**config.mk**
```make
export PLATFORM = asap7
export DESIGN_NAME = syncn_encoder_flat
export DESIGN_NICKNAME = d
export VERILOG_FILES = /design/src/rtl/syncn_encoder_if.sv /design/src/rtl/syncn_encoder.sv /design/src/flat_wrapper.sv
export SDC_FILE = /design/constraint.sdc
export NUM_CORES = 1
export LEC_CHECK = 0
export BUFFER_PORTS_ARGS = -buffer_cell BUFx2_ASAP7_75t_R
export CORE_ASPECT_RATIO = 0.9
export CORE_MARGIN = 0.75
export CORE_UTILIZATION = 56
export CORNER = TC
export DETAILED_ROUTE_END_ITERATION = 10
export GPL_ROUTABILITY_DRIVEN = 0
export PLACE_DENSITY = 0.87
export SLEW_MARGIN = 5
export SYNTH_ARGS = -nofsm -noshare
export SYNTH_HDL_FRONTEND = slang
export SYNTH_SLANG_ARGS = --single-unit
```
**constraint.sdc**
```tcl
# times in ps, capacitances in fF
create_clock -name clk -period 475 [get_ports clk]
set_input_delay 95 -clock clk [delete_from_list [all_inputs] [get_ports clk]]
set_output_delay 95 -clock clk [all_outputs]
set_load 1 [all_outputs]
```
**src/rtl/syncn_encoder_if.sv**
```systemverilog
// JESD204B receiver SYNC~ link-control bundle: frame tick, multiframe length, sync/error requests and the SYNC~ status outputs.
// Latency: none. This file holds wiring only.
// Backpressure: none. Every signal is a level or a single-cycle pulse, with no handshake.
//
// Signals:
//   frame_clk     : one-cycle frame tick
//   i_K           : frames per multiframe minus 1
//   i_cgs_done    : code group sync achieved on all lanes (level)
//   i_resync_req  : link re-initialisation request (pulse)
//   i_err         : error to report (pulse)
//   o_sync_n      : SYNC~ line, active low
//   o_state       : 0 SYNC_REQ, 1 WAIT_LMFC, 2 LINK, 3 ERR_PULSE
//   o_frame_pos   : frame index within the multiframe
//   o_err_dropped : one-cycle pulse when an error report is discarded
// Modports: master drives the requests and observes SYNC~; slave is the encoder.
interface syncn_encoder_if;
    logic       frame_clk;
    logic [4:0] i_K;
    logic       i_cgs_done;
    logic       i_resync_req;
    logic       i_err;
    logic       o_sync_n;
    logic [1:0] o_state;
    logic [4:0] o_frame_pos;
    logic       o_err_dropped;

    modport master (
        output frame_clk, i_K, i_cgs_done, i_resync_req, i_err,
        input  o_sync_n, o_state, o_frame_pos, o_err_dropped
    );

    modport slave (
        input  frame_clk, i_K, i_cgs_done, i_resync_req, i_err,
        output o_sync_n, o_state, o_frame_pos, o_err_dropped
    );
endinterface

```
**src/rtl/syncn_encoder.sv**
```systemverilog
// JESD204B receiver SYNC~ generator. It requests sync, releases SYNC~ on a multiframe boundary, and reports errors as SYNC~ pulses.
// Latency: all outputs are registered and change on the clk edge that samples the causing input (1 cycle).
// Backpressure: none. An i_err that cannot start a pulse is discarded and flagged on o_err_dropped. Errors are never queued.
//
// Ports:
//   clk   : device clock. Every register uses its rising edge.
//   rst_n : asynchronous reset, active low
//   lnk   : syncn_encoder_if.slave, carrying the frame tick, K, requests and SYNC~ status
// Parameters:
//   FRAMES_REQ_MIN : minimum frame ticks SYNC~ stays low per request (5..15)
//   FRAMES_ERR     : length of an error-report pulse in frame ticks (1..4)
// Build option:
//   SYNCN_ERR_REPORT_EN : when defined, adds the ERR_PULSE state and error reporting.
//                         When undefined, i_err is ignored and o_err_dropped is held at 0.
module syncn_encoder #(
    parameter int unsigned FRAMES_REQ_MIN = 6,
    parameter int unsigned FRAMES_ERR     = 2
) (
    input  logic            clk,
    input  logic            rst_n,
    syncn_encoder_if.slave  lnk
);

`ifdef SYNCN_ERR_REPORT_EN
    typedef enum logic [1:0] {
        S_SYNC_REQ  = 2'd0,
        S_WAIT_LMFC = 2'd1,
        S_LINK      = 2'd2,
        S_ERR_PULSE = 2'd3
    } state_t;
`else
    typedef enum logic [1:0] {
        S_SYNC_REQ  = 2'd0,
        S_WAIT_LMFC = 2'd1,
        S_LINK      = 2'd2
    } state_t;
`endif

    localparam logic [3:0] REQ_MIN = 4'(FRAMES_REQ_MIN);

    state_t     state_q;
    logic       sync_n_q;
    logic [4:0] frame_pos_q;
    logic [3:0] req_cnt_q;

    // The last frame of the multiframe is ticking. This is the only point where SYNC~ may be released from the alignment wait.
    logic lmfc_wrap;
    // Link loss condition: an explicit resync request, or code group sync is no longer held.
    logic link_drop;
    // The request counter runs only while SYNC~ is being held low for a sync request.
    logic req_counting;

    assign lmfc_wrap    = lnk.frame_clk && (frame_pos_q == lnk.i_K);
    assign link_drop    = lnk.i_resync_req || !lnk.i_cgs_done;
    assign req_counting = (state_q == S_SYNC_REQ) || (state_q == S_WAIT_LMFC);

`ifdef SYNCN_ERR_REPORT_EN
    localparam logic [2:0] ERR_LEN = 3'(FRAMES_ERR);

    logic [2:0] err_cnt_q;
    logic       err_dropped_q;
    // An error is accepted only in LINK when the link is not being torn down on the same cycle. Any other i_err is discarded.
    logic       err_accept;

    assign err_accept = (state_q == S_LINK) && !link_drop;
`endif

    always_ff @(posedge clk or negedge rst_n) begin
        if (!rst_n) begin
            state_q       <= S_SYNC_REQ;
            sync_n_q      <= 1'b0;
            frame_pos_q   <= 5'd0;
            req_cnt_q     <= 4'd0;
`ifdef SYNCN_ERR_REPORT_EN
            err_cnt_q     <= 3'd0;
            err_dropped_q <= 1'b0;
`endif
        end else begin
            // Free-running multiframe position. FSM activity never clears it.
            // If K shrinks below the current position, the counter runs up through 31 and wraps to 0.
            if (lnk.frame_clk) begin
                frame_pos_q <= lmfc_wrap ? 5'd0 : frame_pos_q + 5'd1;
            end

            // The request counter saturates so a long wait cannot wrap it back below the minimum.
            if (lnk.frame_clk && req_counting && (req_cnt_q != REQ_MIN)) begin
                req_cnt_q <= req_cnt_q + 4'd1;
            end

            case (state_q)
                S_SYNC_REQ: begin
                    sync_n_q <= 1'b0;
                    if (lnk.i_cgs_done && (req_cnt_q == REQ_MIN)) begin
                        state_q <= S_WAIT_LMFC;
                    end
                end

                S_WAIT_LMFC: begin
                    // Going back to SYNC_REQ keeps req_cnt. The minimum request length is already met, so the
                    // link can come up again at the next multiframe boundary.
                    if (!lnk.i_cgs_done) begin
                        state_q  <= S_SYNC_REQ;
                        sync_n_q <= 1'b0;
                    end else if (lmfc_wrap) begin
                        state_q  <= S_LINK;
                        sync_n_q <= 1'b1;
                    end
                end

                S_LINK: begin
                    if (link_drop) begin
                        state_q   <= S_SYNC_REQ;
                        sync_n_q  <= 1'b0;
                        req_cnt_q <= 4'd0;
                    end
`ifdef SYNCN_ERR_REPORT_EN
                    else if (lnk.i_err) begin
                        state_q   <= S_ERR_PULSE;
                        sync_n_q  <= 1'b0;
                        err_cnt_q <= 3'd0;
                    end
`endif
                end

`ifdef SYNCN_ERR_REPORT_EN
                S_ERR_PULSE: begin
                    if (link_drop) begin
                        state_q   <= S_SYNC_REQ;
                        sync_n_q  <= 1'b0;
                        req_cnt_q <= 4'd0;
                    end else if (lnk.frame_clk) begin
                        err_cnt_q <= err_cnt_q + 3'd1;
                        // Release on the frame tick that completes the pulse.
                        if ((err_cnt_q + 3'd1) == ERR_LEN) begin
                            state_q  <= S_LINK;
                            sync_n_q <= 1'b1;
                        end
                    end
                end
`endif

                default: begin
                    state_q  <= S_SYNC_REQ;
                    sync_n_q <= 1'b0;
                end
            endcase

`ifdef SYNCN_ERR_REPORT_EN
            err_dropped_q <= lnk.i_err && !err_accept;
`endif
        end
    end

    assign lnk.o_sync_n    = sync_n_q;
    assign lnk.o_state     = state_q;
    assign lnk.o_frame_pos = frame_pos_q;

`ifdef SYNCN_ERR_REPORT_EN
    assign lnk.o_err_dropped = err_dropped_q;
`else
    logic unused_err;
    assign unused_err        = lnk.i_err;
    assign lnk.o_err_dropped = 1'b0;
`endif

    // SYNC~ is high in LINK and only in LINK.
    a_sync_n_tracks_link: assert property (
        @(posedge clk) disable iff (!rst_n) sync_n_q == (state_q == S_LINK));

    // The request counter never goes past its saturation value.
    a_req_cnt_saturates: assert property (
        @(posedge clk) disable iff (!rst_n) req_cnt_q <= REQ_MIN);

endmodule

```
**src/flat_wrapper.sv**
```systemverilog
// flat-port wrapper written by rule: the top's interface ports become plain ports
module syncn_encoder_flat 
#(
    parameter int unsigned FRAMES_REQ_MIN = 6,
    parameter int unsigned FRAMES_ERR     = 2
)
  (clk, rst_n, lnk_frame_clk, lnk_i_K, lnk_i_cgs_done, lnk_i_resync_req, lnk_i_err, lnk_o_sync_n, lnk_o_state, lnk_o_frame_pos, lnk_o_err_dropped);
  syncn_encoder_if lnk_i ();
  input  logic clk;
  input  logic rst_n;
  input wire logic [$bits(lnk_i.frame_clk)-1:0] lnk_frame_clk;
  input wire logic [$bits(lnk_i.i_K)-1:0] lnk_i_K;
  input wire logic [$bits(lnk_i.i_cgs_done)-1:0] lnk_i_cgs_done;
  input wire logic [$bits(lnk_i.i_resync_req)-1:0] lnk_i_resync_req;
  input wire logic [$bits(lnk_i.i_err)-1:0] lnk_i_err;
  output wire logic [$bits(lnk_i.o_sync_n)-1:0] lnk_o_sync_n;
  output wire logic [$bits(lnk_i.o_state)-1:0] lnk_o_state;
  output wire logic [$bits(lnk_i.o_frame_pos)-1:0] lnk_o_frame_pos;
  output wire logic [$bits(lnk_i.o_err_dropped)-1:0] lnk_o_err_dropped;
  assign lnk_i.frame_clk = lnk_frame_clk;
  assign lnk_i.i_K = lnk_i_K;
  assign lnk_i.i_cgs_done = lnk_i_cgs_done;
  assign lnk_i.i_resync_req = lnk_i_resync_req;
  assign lnk_i.i_err = lnk_i_err;
  assign lnk_o_sync_n = lnk_i.o_sync_n;
  assign lnk_o_state = lnk_i.o_state;
  assign lnk_o_frame_pos = lnk_i.o_frame_pos;
  assign lnk_o_err_dropped = lnk_i.o_err_dropped;
  syncn_encoder #(.FRAMES_REQ_MIN(FRAMES_REQ_MIN), .FRAMES_ERR(FRAMES_ERR)) u_core (.clk(clk), .rst_n(rst_n), .lnk(lnk_i));
endmodule
```
== Word-level counts from Yosys, hierarchy flattened ==
Cells that the tools add are included.
Word-level totals
  output and inout bits: 9
  input port bits: 11
  register bits after elaboration: 12
  logic and storage cells: 37
Operators by class
  reductions and logical operators: 10
  mux-type cells: 13
  equality and inequality tests: 8
  add/subtract/negate cells: 2
Operator list (count)
  $mux 4: 3
  $mux 2: 4
  $pmux 2 s3: 1
  $add 5x1->5 const B: 1
  $eq 5x5->1: 1
  $mux 5: 1
  $add 4x1->4 const B: 1
  $eq 4x3->1 const B: 1
  $logic_and 1x1->1: 4
  $ne 4x3->1 const B: 1
  $mux 1: 3
  $ne 3x2->1 const B: 1
  $reduce_and 3->1: 1
  $eq 2x1->1 const B: 1
  $eq 2x2->1 const B: 1
  $logic_not 2->1: 1
  $logic_or 1x1->1: 2
  $ne 2x1->1 const B: 1
  $ne 2x2->1 const B: 1
  $pmux 1 s2: 1
  $reduce_and 2->1: 1
  $logic_not 1->1: 1

== Longest topological paths before layout ==
  word-level depth: 7
  gate-level depth with buffers: 5
  depth with buffers taken out: 4

== Least setup slack after synthesis ==
No wires, ideal clock.
  path kind: input-to-reg
  start point: input port lnk_frame_clk
  end point: register u_core.req_cnt_q[3]
  data required time: 456.2 ps
  cell stages on the path: 5
  buffers on the path: 1
  library setup time: 18.8 ps
  setup slack: 226.4 ps
  data arrival time: 229.8 ps
  cells stage by stage: BUFx2 -> NAND2x1 -> OR4x1 -> XNOR2x2 -> AND2x2
Between the ends
  cells in the longest elaborated chain, start to end: 5
RTL lines
  start, declared: RTL line flat_wrapper.sv:11  | input wire logic [$bits(lnk_i.frame_clk)-1:0] lnk_frame_clk;
  $logic_and 1x1->1 (*) (2 in series): RTL line syncn_encoder.sv:86  | if (lnk.frame_clk && req_counting && (req_cnt_q != REQ_MIN)) begin
  $mux 4 (*): RTL line syncn_encoder.sv:86
  $mux 4: RTL line syncn_encoder.sv:111  | if (link_drop) begin
  $mux 4 (*): RTL line syncn_encoder.sv:90  | case (state_q)
  end signal, assigned: RTL line syncn_encoder.sv:87  | req_cnt_q <= req_cnt_q + 4'd1;
  end, declared: RTL line syncn_encoder.sv:44  | logic [3:0] req_cnt_q;
Every way passes the cells marked *; elsewhere a longest branch is shown, timed or not.
A chain may end at the register's enable or synchronous reset.

== Worst setup path after layout ==
  start point: register u_core.frame_pos_q[2] (netlist: u_core.lnk.o_frame_pos[2])
  end point: output port lnk_o_frame_pos[2]
RTL lines
  start, declared: RTL line syncn_encoder.sv:43  | logic [4:0] frame_pos_q;
  start signal, assigned: RTL line syncn_encoder.sv:82  | frame_pos_q <= lmfc_wrap ? 5'd0 : frame_pos_q + 5'd1;
  end, declared: RTL line flat_wrapper.sv:18  | output wire logic [$bits(lnk_i.o_frame_pos)-1:0] lnk_o_frame_pos;
No word-level cell between the ends.

==> results by group <==
Synthesis
  • Most used DFF post-synth: DFFASRHQNx1
  • Synthesis Warnings: 1
  • Post-Syn Instances: 71
  • Post-synth ARST share: 100.0%
  • Syn avg cell area: approximately 0.14 um^2
  • Register area share after synthesis: ~45%
  • Yosys cell types: 18
  • Syn Std Cell Area: 10.10 um^2
  • Post-synthesis register bit count: 12

CTS
  • CTS H-tree depth: 1
  • Root Driver: BUFx2
  • CTS max path bufs: 2
  • Clk slew on worst S/H paths: between 20 and 25 ps
  • Clock Latency Late Sink: approximately 40 ps
  • Hold_buf cts: 0
  • Post_cts resized: 0
  • # Post-CTS Setup Buffers: 0
  • Clock buffer count from CTS: 3
  • Sink Count: 12
  • CTS tree: built

Timing
  • Final hold vios: 0
  • Max Fclk: roughly 3800 MHz
  • Worst relative slew slack: approximately 80%
  • WHS: around 50 ps
  • Final Skew: between 2 and 3 ps
  • Measured slew at the worst slew-check pin: between 60 and 70 ps
  • Final setup margin: 209.4 ps
  • Pins Over Slew Limit: 0
  • Finish-stage setup viols: 0
  • Setup TNS: 0 ps
  • RSZ-0062 raised after global routing: no
  • Final worst path period need: between 200 and 300 ps
  • Crit share post-route: ~56%

Flow run
  • Max-cap check violation count: 0

Setup path
  • Crit path DAT: 171 ps
  • Crit path kind: reg2out
  • FF-to-FF End: u_core.lnk.o_state[0]
  • R2r worst-path depth: 4
  • Crit path max fanout: 4
  • Crit path buf inv count: 2
  • Crit start category: flip-flop
  • Delay-heaviest family, CP: flip-flops
  • Slowest CP cell: DFFASRHQNx1
  • Worst reg2reg path startpoint: u_core.lnk.o_frame_pos[2]
  • Crit-path cells: INVx1, BUFx2
  • R2R setup slack: ~230 ps
  • Crit. End Element: output port
  • CP max stage delay: 78 ps
  • Worst path required time: around 380 ps

Route
  • Routed M2 length: about 60 um
  • Routed length on M4: 13 um
  • ANT nets after route: 0
  • Post-route DRC: 0
  • Vias after detailed routing: between 700 and 800
  • Vias per cell: about 5.7
  • Drt first pass iters: 2
  • DR WL/cell: about 1.3 um
  • WL final: ~160 um
  • DR WL M3: 79 um
  • Initial DRC count: 7

GRT
  • Total Routing Usage GR: under 10%
  • Largest net degree at the start of global routing: 13
  • Vias in the first global route: around 700
  • First-pass GRT wire length: about 280 um
  • GRT overflow: 0

Power
  • Pleak: between 7 and 8 nW
  • Power Density: ~12000 mW/mm^2
  • Peak VDD IR: ~3400 uV

Floorplanning
  • Die H: approximately 5.5 um
  • Die area: 33.05 um^2
  • CORE AREA: between 15 and 20 um^2
  • FP Rows: 14
  • Die Span X: 5.977 um
  • I/O pin cnt: 20
  • Starting Density: 60.37%

Cells and area
  • Area grow syn2layout: 24.39%
  • Layout Nets: between 100 and 150
  • Fraction of layout cells with a size suffix above 1: around 35%
  • Antenna cell count: 0
  • Final Util: between 70 and 80%

Outcome
  • Status: complete, no violations

Placement
  • DP HPWL: about 130 um
  • Buffers on Ports: 17
  • Pre-CTS WS: a little under 200 ps

Worst hold path
  • Hold WC Path Type: in2async
## cell usage in the layout, fill, tap and decap left out, drive strengths merged
master,instances
BUF,20
INV,12
DFFASRHQN,12
TIEHI,12
XNOR2,9
AND2,6
OAI21,6
AND3,5
NAND2,4
OR4,3
OR3,3
AO21,3
OR5,1
OA211,1
AND5,1
TIELO,1
## synth_stat cells, drive strengths merged, types with 3 or more instances
library cell	n	area (um^2)
NAND2	4	0.3499
AO21	3	0.2624
AND3	5	0.4374
OR4	3	0.3062
DFFASRHQN	12	4.549
XNOR2	9	1.458
INV	12	0.5249
BUF	3	0.2916
AND2	6	0.5249
OR3	3	0.2624
OAI21	6	0.6998
## report_power, final
part           total [mW]  internal [mW]  switching, mW
registers          0.0623         0.0467         0.0156
logic              0.0708         0.0438         0.0270
clock network      0.0156        0.00652        0.00905
## state kept, by name, indices dropped and copies added, names as in the netlist
signal	flops
u_core.lnk.o_frame_pos	5
u_core.req_cnt_q	4
u_core.lnk.o_state	2
u_core.lnk.o_sync_n	1
## layout make-up
type	instances	area [um^2]
repair buffers	17	1.239
tie cells	13	0.5686
clock buffers	3	0.2187
flip-flops and latches	12	4.549
inverters	12	0.5249
multi-input cells	42	4.651
well taps	28	0.8165
fillers	100	4.170
## metrics by stage
stage | instances | area (um^2) | power, mW
detailed placement | 124 | 12.35 | 0.1334
finish | 127 | 12.57 | 0.1487
global placement | 124 | 12.35 | 0.1319
global route | 127 | 12.57 | 0.1542
floorplan | 82 | 10.59 | 0.1190
CTS | 127 | 12.57 | 0.1487
## logic make-up after synthesis
logic type / Yosys count / share of synthesized area, %
buffers and inverters: 15 / 8.081
XOR/XNOR: 9 / 14.43
AO/OA/AOI/OAI: 10 / 10.68
flip-flops: 12 / 45.02
AND/OR/NAND/NOR: 23 / 20.92
other: 2 / 0.8658
## worst max path at each step
stage                                         start  slack [ps]                    end  cells past startpoint
after floorplan                       lnk_frame_clk         226    u_core.req_cnt_q[3]                      5
after global placement                   lnk_i_K[2]         199  u_core.lnk.o_state[0]                      5
after detailed placement                 lnk_i_K[2]         198  u_core.lnk.o_state[0]                      5
after CTS                 u_core.lnk.o_frame_pos[2]         210     lnk_o_frame_pos[2]                      2
after global routing      u_core.lnk.o_frame_pos[2]         204     lnk_o_frame_pos[2]                      2
final                     u_core.lnk.o_frame_pos[2]         209     lnk_o_frame_pos[2]                      2
## per-layer routing
| layer | share of wire [%] | track usage [%] | vias to the layer above |
|---|---|---|---|
| M1 | - | - | 268 |
| M4 | 7.9 | 3.030 | 13 |
| M3 | 48 | 13.47 | 35 |
| M5 | 6.7 | 4.416 | 0 |
| M7 | 0 | 0 | - |
| M6 | 0 | 0 | 0 |
| M2 | 37 | 14.22 | 410 |
Note: power is estimated with default switching activity, not from simulation.
